==> config.mk <==
export PLATFORM = asap7
export DESIGN_NAME = systolic_pq_sched
export DESIGN_NICKNAME = d
export VERILOG_FILES = /design/src/rtl/systolic_pq_sched.sv
export SDC_FILE = /design/constraint.sdc
export NUM_CORES = 1
export LEC_CHECK = 0
export BUFFER_PORTS_ARGS = -buffer_cell BUFx4_ASAP7_75t_R
export CAP_MARGIN = 10
export CORE_AREA = 1 1 8.1 6.9
export CORNER = TC
export DETAILED_ROUTE_END_ITERATION = 12
export DIE_AREA = 0 0 9.1 7.9
export GPL_ROUTABILITY_DRIVEN = 0
export GPL_TIMING_DRIVEN = 1
export PLACE_DENSITY = 0.81
export SYNTH_ARGS = -nofsm -noshare
export SYNTH_HDL_FRONTEND = slang
export SYNTH_SLANG_ARGS = --single-unit
==> constraint.sdc <==
# times in ps, capacitances in fF
create_clock -name clk -period 300 [get_ports clk]
set_clock_uncertainty 20 [all_clocks]
set_input_delay 15 -clock clk [delete_from_list [all_inputs] [get_ports clk]]
set_output_delay 15 -clock clk [all_outputs]
set_load 5 [all_outputs]
==> src/rtl/systolic_pq_sched.sv <==
// systolic_pq_sched
//   Front-end scheduler for the systolic priority queue. Round-robin arbitration
//   of NREQ insert requesters onto the queue's single insert port, min-extract
//   requests from one consumer, and a flush sequence that drains the queue
//   through repeated extracts. Operations are issued only while `even`=1.
//   An occupancy count guards against overfilling and over-draining.
//
// Ports
//   clk, rst       clock / asynchronous active-low reset
//   even           queue phase; issue slots exist only while high
//   req_valid/data per-requester insert request and entry
//   req_rdy        one-hot grant (combinational)
//   deq_req/ack    consumer extract request / extract issued this cycle
//   flush          start a drain to empty (sampled in RUN)
//   flush_done     one-cycle pulse when the drain completes
//   pq_ivalid/idata insert strobe and entry to the queue (+inf when idle)
//   pq_ovalid      extract strobe to the queue
//   pq_irdy        queue can accept an insert
//   count/full/empty occupancy and flags
//
// State table
//   state   | meaning
//   S_RUN   | normal operation: extracts first, then round-robin inserts
//   S_DRAIN | one extract per slot until empty, then flush_done and back to RUN

module systolic_pq_sched #(
    parameter int KW       = 8,
    parameter int VW       = 4,
    parameter int NREQ     = 4,
    parameter int CAPACITY = 4
) (
    input  logic                     clk,
    input  logic                     rst,
    input  logic                     even,
    input  logic [NREQ-1:0]          req_valid,
    input  logic [NREQ*(KW+VW)-1:0]  req_data,
    output logic [NREQ-1:0]          req_rdy,
    input  logic                     deq_req,
    output logic                     deq_ack,
    input  logic                     flush,
    output logic                     flush_done,
    output logic                     pq_ivalid,
    output logic [KW+VW-1:0]         pq_idata,
    output logic                     pq_ovalid,
    input  logic                     pq_irdy,
    output logic [3:0]               count,
    output logic                     full,
    output logic                     empty
);

    localparam int EW = KW + VW;
    localparam int PW = (NREQ > 1) ? $clog2(NREQ) : 1;

    typedef enum logic {S_RUN, S_DRAIN} state_t;

    state_t          state_q, state_d;
    logic [PW-1:0]   ptr_q, ptr_d;
    logic [3:0]      count_q, count_d;
    logic            slot;
    logic [PW-1:0]   gnt_idx;
    logic            gnt_found;

    // rst is folded into the slot so every strobe is forced low during reset
    assign slot  = even & rst;
    assign count = count_q;
    assign full  = (count_q == 4'(CAPACITY));
    assign empty = (count_q == 4'd0);

    // First valid requester at or after ptr, wrapping modulo NREQ
    always_comb begin
        logic [PW-1:0] idx;
        idx       = '0;
        gnt_idx   = '0;
        gnt_found = 1'b0;
        for (int k = 0; k < NREQ; k++) begin
            idx = PW'((int'(ptr_q) + k) % NREQ);
            if (!gnt_found && req_valid[idx]) begin
                gnt_found = 1'b1;
                gnt_idx   = idx;
            end
        end
    end

    always_comb begin
        state_d    = state_q;
        ptr_d      = ptr_q;
        count_d    = count_q;
        req_rdy    = '0;
        deq_ack    = 1'b0;
        pq_ivalid  = 1'b0;
        pq_ovalid  = 1'b0;
        flush_done = 1'b0;
        case (state_q)
            S_RUN: begin
                if (slot && deq_req && !empty) begin
                    pq_ovalid = 1'b1;
                    deq_ack   = 1'b1;
                    count_d   = count_q - 4'd1;
                end else if (slot && !full && pq_irdy && gnt_found) begin
                    req_rdy[gnt_idx] = 1'b1;
                    pq_ivalid        = 1'b1;
                    count_d          = count_q + 4'd1;
                    ptr_d            = (gnt_idx == PW'(NREQ - 1)) ? '0 : gnt_idx + PW'(1);
                end
                // an operation issued alongside the flush request still completes
                if (flush) begin
                    state_d = S_DRAIN;
                end
            end
            S_DRAIN: begin
                // completion does not wait for a slot
                if (empty) begin
                    flush_done = 1'b1;
                    state_d    = S_RUN;
                end else if (slot) begin
                    pq_ovalid = 1'b1;
                    count_d   = count_q - 4'd1;
                end
            end
            default: state_d = S_RUN;
        endcase
    end

    // idle insert data is +infinity so the queue never sees a stale key
    always_comb begin
        pq_idata = '1;
        if (pq_ivalid) begin
            pq_idata = req_data[gnt_idx*EW +: EW];
        end
    end

    always_ff @(posedge clk or negedge rst) begin
        if (!rst) begin
            state_q <= S_RUN;
            ptr_q   <= '0;
            count_q <= 4'd0;
        end else begin
            state_q <= state_d;
            ptr_q   <= ptr_d;
            count_q <= count_d;
        end
    end

endmodule

==> asap7_excerpts/config.mk <==
# Excerpt of asap7/config.mk
# The design's config.mk overrides what is set with ?=.
export DONT_USE_CELLS          = *x1p*_ASAP7* *xp*_ASAP7*
export DONT_USE_CELLS          += SDF* ICG*
export MIN_ROUTING_LAYER       ?= M2
export MIN_CLK_ROUTING_LAYER   ?= M4
export MAX_ROUTING_LAYER       ?= M7
==> asap7_excerpts/tech.lef <==
# Excerpt of asap7/lef/asap7_tech_1x_201209.lef
LAYER M1
  TYPE ROUTING ;
  DIRECTION VERTICAL ;
  PITCH 0.036 ;
  WIDTH 0.018 ;
END M1
LAYER M2
  TYPE ROUTING ;
  DIRECTION HORIZONTAL ;
  WIDTH 0.018 ;
  PITCH 0.045 0.036 ;
END M2
LAYER M3
  TYPE ROUTING ;
  DIRECTION VERTICAL ;
  PITCH 0.036 ;
  WIDTH 0.018 ;
END M3
LAYER M4
  TYPE ROUTING ;
  DIRECTION HORIZONTAL ;
  PITCH 0.048 ;
  WIDTH 0.024 ;
END M4
LAYER M5
  TYPE ROUTING ;
  DIRECTION VERTICAL ;
  PITCH 0.048 ;
  WIDTH 0.024 ;
END M5
LAYER M6
  TYPE ROUTING ;
  DIRECTION HORIZONTAL ;
  PITCH 0.064 ;
  WIDTH 0.032 ;
END M6
LAYER M7
  TYPE ROUTING ;
  DIRECTION VERTICAL ;
  PITCH 0.064 ;
  WIDTH 0.032 ;
  TYPE ROUTING ;
  DIRECTION VERTICAL ;
END M7
# Excerpt of asap7/lef/asap7sc7p5t_28_R_1x_220121a.lef
SITE asap7sc7p5t
  CLASS CORE ;
  SIZE 0.054 BY 0.270 ;
END asap7sc7p5t
==> asap7_excerpts/setRC.tcl <==
# Excerpt of asap7/setRC.tcl
# Resistance in kohm and capacitance in fF, per um of wire. Final timing uses extracted values instead.
set_layer_rc -layer M2 -resistance 4.62311E-02 -capacitance 1.84542E-01
set_layer_rc -layer M3 -resistance 3.63251E-02 -capacitance 1.53955E-01
set_layer_rc -layer M4 -resistance 2.03083E-02 -capacitance 1.89434E-01
set_layer_rc -layer M5 -resistance 1.93005E-02 -capacitance 1.71593E-01
set_layer_rc -layer M6 -resistance 1.18619E-02 -capacitance 1.76146E-01
set_layer_rc -layer M7 -resistance 1.25311E-02 -capacitance 1.47030E-01
set_wire_rc -signal -resistance 3.23151E-02 -capacitance 1.73323E-01
set_wire_rc -clock -resistance 5.13971E-02 -capacitance 1.44549E-01
==> asap7_excerpts/cells.lib <==
/* Excerpt of the cell library that the flow read, with its values unchanged. Cells: for some kinds
   of gate, the type with the most instances after synthesis. It also covers part of the worst setup
   path after layout. Delay tables are given for some arcs of that path. Units and nominal
   conditions, the same in each file, are given once. Other cells, attributes and tables are
   omitted. */
/* asap7/lib/NLDM/asap7sc7p5t_AO_RVT_TT_nldm_211120.lib.gz */
library (asap7sc7p5t_AO_RVT_TT_nldm_211120) {
  delay_model : table_lookup;
  capacitive_load_unit (1,ff);
  leakage_power_unit : "1pW";
  time_unit : "1ps";
  voltage_unit : "1V";
  nom_temperature : 25;
  nom_voltage : 0.7;
  operating_conditions (PVT_0P7V_25C) {
    process : 1;
    temperature : 25;
    voltage : 0.7;
  }
  cell (AO21x1_ASAP7_75t_R) {
    area : 0.08748;
    leakage_power () {
      value : 121.333;
    }
    pin (Y) {
      direction : output;
      function : "(A1 * A2) + (B)";
    }
    pin (A1) {
      direction : input;
      capacitance : 0.556025;
    }
    pin (A2) {
      direction : input;
      capacitance : 0.57002;
    }
    pin (B) {
      direction : input;
      capacitance : 0.570737;
    }
  }
}
/* asap7/lib/NLDM/asap7sc7p5t_INVBUF_RVT_TT_nldm_220122.lib.gz */
library (asap7sc7p5t_INVBUF_RVT_TT_nldm_211120) {
  lu_table_template (delay_template_7x7_x1) {
    variable_1 : input_net_transition;
    variable_2 : total_output_net_capacitance;
  }
  cell (BUFx3_ASAP7_75t_R) {
    area : 0.08748;
    pin (Y) {
      direction : output;
      function : "A";
      timing () {
        related_pin : "A";
        timing_sense : positive_unate;
        timing_type : combinational;
        cell_fall (delay_template_7x7_x1) {
          index_1 ("5, 10, 20, 40, 80, 160, 320");
          index_2 ("1.44, 2.88, 5.76, 11.52, 23.04, 46.08, 92.16");
          values ( \
            "16.6395, 18.8667, 22.6254, 29.2754, 41.9648, 67.0208, 116.975", \
            "18.3329, 20.5664, 24.3236, 30.9962, 43.6936, 68.7655, 118.733", \
            "22.0225, 24.2364, 27.9728, 34.4761, 47.1618, 72.2073, 122.171", \
            "28.2286, 30.5576, 34.4179, 41.1153, 53.6814, 78.6843, 128.637", \
            "36.802, 39.3076, 43.3931, 50.3196, 63.009, 88.0221, 137.98", \
            "48.5232, 51.374, 55.7983, 62.9923, 75.8811, 100.929, 150.946", \
            "64.3952, 67.6884, 72.6856, 80.5673, 93.6845, 118.575, 168.232" \
          );
        }
      }
    }
    pin (A) {
      direction : input;
      capacitance : 0.62959;
    }
  }
  cell (INVx1_ASAP7_75t_R) {
    area : 0.04374;
    leakage_power () {
      value : 51.1588;
    }
    pin (Y) {
      direction : output;
      function : "!A";
    }
    pin (A) {
      direction : input;
      capacitance : 0.619928;
    }
  }
}
/* asap7/lib/NLDM/asap7sc7p5t_SEQ_RVT_TT_nldm_220123.lib */
library (asap7sc7p5t_SEQ_RVT_TT_nldm_220123) {
  lu_table_template (delay_template_7x7) {
    variable_1 : input_net_transition;
    variable_2 : total_output_net_capacitance;
  }
  cell (DFFASRHQNx1_ASAP7_75t_R) {
    area : 0.37908;
    leakage_power () {
      value : 288.555;
    }
    pin (QN) {
      direction : output;
      function : "IQN";
      timing () {
        related_pin : "CLK";
        timing_sense : non_unate;
        timing_type : rising_edge;
        cell_fall (delay_template_7x7) {
          index_1 ("5, 10, 20, 40, 80, 160, 320");
          index_2 ("0.72, 1.44, 2.88, 5.76, 11.52, 23.04, 46.08");
          values ( \
            "52.3163, 58.133, 67.2161, 80.6453, 102.26, 141.037, 216.121", \
            "54.0278, 59.8579, 68.9454, 82.3745, 103.994, 142.767, 217.848", \
            "57.3852, 63.2169, 72.3062, 85.7377, 107.359, 146.133, 221.215", \
            "63.0432, 68.8819, 77.9739, 91.4094, 113.046, 151.79, 226.828", \
            "71.2421, 77.1001, 86.1947, 99.6339, 121.274, 160.028, 235.072", \
            "82.509, 88.3227, 97.4044, 110.844, 132.466, 171.227, 246.26", \
            "97.6352, 103.419, 112.47, 125.896, 147.549, 186.348, 261.403" \
          );
        }
      }
    }
    pin (CLK) {
      direction : input;
      capacitance : 0.462899;
    }
    pin (D) {
      direction : input;
      capacitance : 0.561679;
    }
    pin (RESETN) {
      direction : input;
      capacitance : 0.73979;
    }
    pin (SETN) {
      direction : input;
      capacitance : 1.07945;
    }
    ff (IQN,IQNN) {
      clear : "!SETN";
      clocked_on : "CLK";
      next_state : "!D";
      preset : "!RESETN";
    }
  }
}
/* asap7/lib/NLDM/asap7sc7p5t_SIMPLE_RVT_TT_nldm_211120.lib.gz */
library (asap7sc7p5t_SIMPLE_RVT_TT_nldm_211120) {
  lu_table_template (delay_template_7x7_x1) {
    variable_1 : input_net_transition;
    variable_2 : total_output_net_capacitance;
  }
  cell (AND2x2_ASAP7_75t_R) {
    area : 0.08748;
    leakage_power () {
      value : 149.786;
    }
    pin (Y) {
      direction : output;
      function : "(A * B)";
    }
    pin (A) {
      direction : input;
      capacitance : 0.483326;
    }
    pin (B) {
      direction : input;
      capacitance : 0.526322;
    }
  }
  cell (NOR2x1_ASAP7_75t_R) {
    area : 0.08748;
    leakage_power () {
      value : 82.0628;
    }
    pin (Y) {
      direction : output;
      function : "(!A * !B)";
    }
    pin (A) {
      direction : input;
      capacitance : 1.00136;
    }
    pin (B) {
      direction : input;
      capacitance : 1.01718;
    }
  }
  cell (NOR2x2_ASAP7_75t_R) {
    area : 0.1458;
    pin (Y) {
      direction : output;
      function : "(!A * !B)";
      timing () {
        related_pin : "B";
        timing_sense : negative_unate;
        timing_type : combinational;
        cell_fall (delay_template_7x7_x1) {
          index_1 ("5, 10, 20, 40, 80, 160, 320");
          index_2 ("1.44, 2.88, 5.76, 11.52, 23.04, 46.08, 92.16");
          values ( \
            "7.57852, 10.0167, 14.8267, 24.2517, 43.0262, 80.4816, 155.398", \
            "9.17407, 11.6296, 16.5004, 25.9813, 44.7766, 82.1907, 157.094", \
            "11.8038, 14.945, 20.0166, 29.4381, 48.2054, 85.619, 160.568", \
            "15.4181, 19.7415, 26.3428, 36.6075, 55.2911, 92.6431, 167.442", \
            "20.3562, 26.1443, 35.2838, 48.8873, 69.9344, 107.437, 181.927", \
            "27.1927, 35.0518, 47.4939, 66.1956, 94.2054, 136.107, 210.979", \
            "36.7279, 47.3142, 63.9741, 89.743, 127.333, 184.934, 269.099" \
          );
        }
      }
    }
    pin (A) {
      direction : input;
      capacitance : 1.93079;
    }
    pin (B) {
      direction : input;
      capacitance : 2.05083;
    }
  }
}
== Cells and area after synthesis, for the excerpt's cell types ==
{| class="wikitable"
|+ Cells by type
! cell !! number !! area (µm²)
|-
| AO21x1 || 20 || 1.750
|-
| AND2x2 || 17 || 1.487
|-
| INVx1 || 12 || 0.525
|-
| DFFASRHQNx1 || 7 || 2.654
|-
| NOR2x1 || 5 || 0.437
|-
| NOR2x2 || 2 || 0.292
|-
| BUFx3 || 2 || 0.175
|-
| other types (24) || 65 || 7.829
|-
| all cells || 130 || 15.149
|}

== Slew, load and delay along the final worst setup path ==
Loads are pin plus wire capacitance. Wire resistance can move a delay away from a plain table lookup.

* Path type: flip-flop to output port
* Launch clock arrival: 37.3 ps

{| class="wikitable"
|+ Arcs
! cell !! pins !! transitions !! input wire delay (ps) !! input transition (ps) !! fanout !! load (fF) !! cell delay (ps) !! arrival at the output (ps)
|-
| DFFASRHQNx1 || CLK -> QN || rise -> fall || 0.0 || 15.7 || 3 || 2.07 || 65.7 || 103.0
|-
| BUFx3 || A -> Y || fall -> fall || 0.1 || 33.0 || 3 || 4.04 || 29.8 || 132.9
|-
| OA211x2 || A1 -> Y || fall -> fall || 0.1 || 14.7 || 1 || 1.33 || 33.7 || 166.7
|-
| OAI22x1 || A1 -> Y || fall -> rise || 0.1 || 14.9 || 1 || 1.34 || 15.3 || 182.1
|-
| BUFx6f || A -> Y || rise -> rise || 0.1 || 23.4 || 5 || 10.02 || 25.1 || 207.4
|-
| NOR2x2 || B -> Y || rise -> fall || 1.4 || 21.2 || 7 || 4.74 || 18.0 || 226.8
|-
| AO221x1 || A2 -> Y || fall -> fall || 1.4 || 24.0 || 1 || 0.94 || 34.8 || 263.0
|-
| AO21x2 || B -> Y || fall -> fall || 0.1 || 13.7 || 1 || 1.54 || 27.8 || 290.9
|-
| BUFx6f || A -> Y || fall -> fall || 0.2 || 11.7 || 1 || 5.31 || 19.9 || 311.0
|}

* Data arrival time: 311.6 ps
* Data required time: 265.0 ps
* Setup slack: -46.6 ps

==> flow_metrics.env <==
export IMPL_hold_viol=0
export IMPL_synth_avg_cell_area_um2=0.117
export IMPL_place_ws_ps=-17.8
export IMPL_cellPowerDensity_nw_per_um2=14600
export IMPL_min_path_type="in2async"
export IMPL_tightest_slew_ps=46.4
export IMPL_dieWidth_um=9.10
export IMPL_max_freq_ghz=2.88
export IMPL_wl_per_cell_um=2.08
export IMPL_drtIter0Drc=19
export IMPL_initial_core_util=0.378
export IMPL_fin_crit_sh=1.16
export IMPL_finalNetCount=315
export IMPL_synthCells=130
export IMPL_drv_slew=0
export IMPL_crit_start="ptr_q[1]"
export IMPL_grt_setup_unrepaired="yes"
export IMPL_outcome="finished with violations"
export IMPL_clock_power_share=0.054
export IMPL_cts_tree="done"
export IMPL_leakagePower_nw=34.6
export IMPL_r2r_start="count[0]"
export IMPL_netSwitchingFraction=0.421
export IMPL_grt_use_total=0.0992
export IMPL_die_area_um2=71.9
export IMPL_wl_m2_um=190
export IMPL_period_minus_slack_ps=347
export IMPL_relSlewSlack=0.855
export IMPL_cp_arrival_ps=312
export IMPL_grt_max_degree=12
export IMPL_worst_slack_ps=-46.6
export IMPL_power_w=0.000446
export IMPL_irDropWorstVdd_uv=5110
export IMPL_setup_viol=21
export IMPL_viasPerCell=6.49
export IMPL_core_um2=40.1
export IMPL_grt_pass1_wl_um=881
export IMPL_worstSetupStartpointType="flip-flop"
export IMPL_cts_clk_slew_worst_paths_ps=16
export IMPL_p_int_w=0.000258
export IMPL_synth_area_um2=15.1
export IMPL_routed_wl_um=619
export IMPL_pwr_share_comb=0.811
export IMPL_synth_cell_types=31
export IMPL_m4_length_um=53
export IMPL_drt_pass1_iterations=4
export IMPL_cts_sinks=7
export IMPL_async_flop_share=1.00
export IMPL_diodes=0
export IMPL_crit_type="reg2out"
export IMPL_cts_made_buffers=3
export IMPL_ios=84
export IMPL_worst_path_max_fanout=7
export IMPL_hpwl_um=408
export IMPL_cap_violations=0
export IMPL_root_buffer="BUFx2"
export IMPL_grt_overflow_total=0
export IMPL_fillCellCount=189
export IMPL_first_global_vias=1864
export IMPL_violations="setup timing"
export IMPL_ys_seq_area_frac=0.175
export IMPL_pwr_share_seq=0.135
export IMPL_portBuffers=83
export IMPL_wl_m3_um=290
export IMPL_yosys_register_bits=7
export IMPL_core_rowCount=21
export IMPL_setup_worst_path_end_class="primary output"
export IMPL_clock_path_buffers=2
export IMPL_insertion_delay_ps=37
export IMPL_dieHeight_um=7.90
export IMPL_layout_drive_gt1_share=0.699
export IMPL_area_growth_pct=102
export IMPL_drc=0
export IMPL_yosys_warnings=1
export IMPL_ys_flop_type="DFFASRHQNx1"
export IMPL_power_switching_w=0.000188
export IMPL_required_ps=265
export IMPL_htree_levels=1
export IMPL_vias=1933
export IMPL_ant_nets=0
[layout by cell type, fill, tap and decap left out, types with 3 or more instances in the layout]
| cell type | Yosys | layout |
|---|---|---|
| BUFx3 | 2 | 21 |
| INVx2 | 3 | 4 |
| AO221x1 | 13 | 12 |
| NAND2x2 | 1 | 4 |
| AO21x1 | 20 | 20 |
| AO21x2 | 10 | 10 |
| XNOR2x2 | 3 | 3 |
| INVx1 | 12 | 9 |
| AND2x2 | 17 | 15 |
| OA21x2 | 4 | 4 |
| TIEHIx1 | 1 | 7 |
| OR3x1 | 5 | 5 |
| BUFx2 | 3 | 9 |
| DFFASRHQNx1 | 7 | 7 |
| NOR2x2 | 2 | 4 |
| BUFx6f | 3 | 25 |
| BUFx4 | 0 | 65 |
| NOR2x1 | 5 | 5 |
| BUFx12f | 0 | 3 |
[synth_stat cells (3+ instances only)]
| cell | count | area (um2) |
|---|---|---|
| AO21x1 | 20 | 1.75 |
| AND2x2 | 17 | 1.49 |
| AO221x1 | 13 | 1.90 |
| INVx1 | 12 | 0.525 |
| AO21x2 | 10 | 1.02 |
| DFFASRHQNx1 | 7 | 2.65 |
| NOR2x1 | 5 | 0.437 |
| OR3x1 | 5 | 0.437 |
| OA21x2 | 4 | 0.408 |
| BUFx2 | 3 | 0.219 |
| BUFx6f | 3 | 0.437 |
| INVx2 | 3 | 0.175 |
| XNOR2x2 | 3 | 0.481 |
[final cells by class]
cell class	count	area (um2)	share of cell area
multi-input combinational	102	11.8	0.387
timing repair buffer	121	13.5	0.441
sequential	7	2.65	0.0867
clock buffer	4	0.292	0.00953
tap	42	1.22	0.0400
inverter	15	0.773	0.0253
tie	7	0.306	0.0100
[critical path, stage by stage (launching register included)]
cell and delay (ps):
DFFASRHQNx1 66, BUFx3 30, OA211x2 34, OAI22x1 15, BUFx6f 25, NOR2x2 18
AO221x1 35, AO21x2 28, BUFx6f 20
[power groups by stage]
stage / Sequential [W] / Clock, W / Combinational, W
detailed placement: 0.0000610 / 0 / 0.000273
floorplan: 0.0000668 / 0 / 0.000179
global route: 0.0000611 / 0.0000251 / 0.000372
global placement: 0.0000604 / 0 / 0.000271
finish: 0.0000603 / 0.0000240 / 0.000362
CTS: 0.0000604 / 0.0000238 / 0.000334
[metal layers]
layer,vias up,track usage,part of all wire
M4,82,0.0314,0.086
M1,713,-,-
M5,0,0.0626,0.14
M2,970,0.193,0.31
M6,0,0,0
M3,168,0.201,0.47
M7,-,0,0
[final timing paths]
path	end	slack, ps	cells past startpoint
worst max-delay path	pq_idata[6]	-47	8
worst min-delay path	state_q	8	4
worst max register to register	count[1]	-6	8
worst min register to register	state_q	62	2
max in group asynchronous	count[2]	236	4
min in group clk	state_q	17	5
[what timing repair did]
item                                   in CTS  in global routing
gates resized for setup                    52                 10
endpoints found under the hold margin       8                  0
pin swaps                                  28                 12
setup buffers                               8                  4
cloned                                      5                  1
hold buffers                                5                  0
setup endpoints to repair                  20                 23
[logic make-up after synthesis]
| group | after synthesis | share of synthesized area |
|---|---|---|
| simple gates | 41 | 0.277 |
| flops | 7 | 0.175 |
| compound gates | 53 | 0.389 |
| other cells | 1 | 0.00289 |
| xor+xnor | 5 | 0.0549 |
| buf+inv | 23 | 0.101 |
[sequential cells by signal, indices dropped and copies added, names as in the netlist]
name	flops
state_q	1
ptr_q	2
count	4
[metrics by stage]
step / instances / hold WS [ps] / cell area [um2] / setup TNS [ps] / utilization
final: 298 / 8.21 / 30.6 / -697 / 0.763
after global routing: 298 / 9.30 / 30.6 / -858 / 0.763
after CTS: 293 / 8.31 / 29.8 / -671 / 0.742
after detailed placement: 272 / -2.39 / 26.3 / -226 / 0.655
after global placement: 272 / -2.43 / 26.3 / -160 / 0.655
after floorplan: 136 / -26.2 / 15.6 / -198 / -
Power figures use the tool's default switching activity.
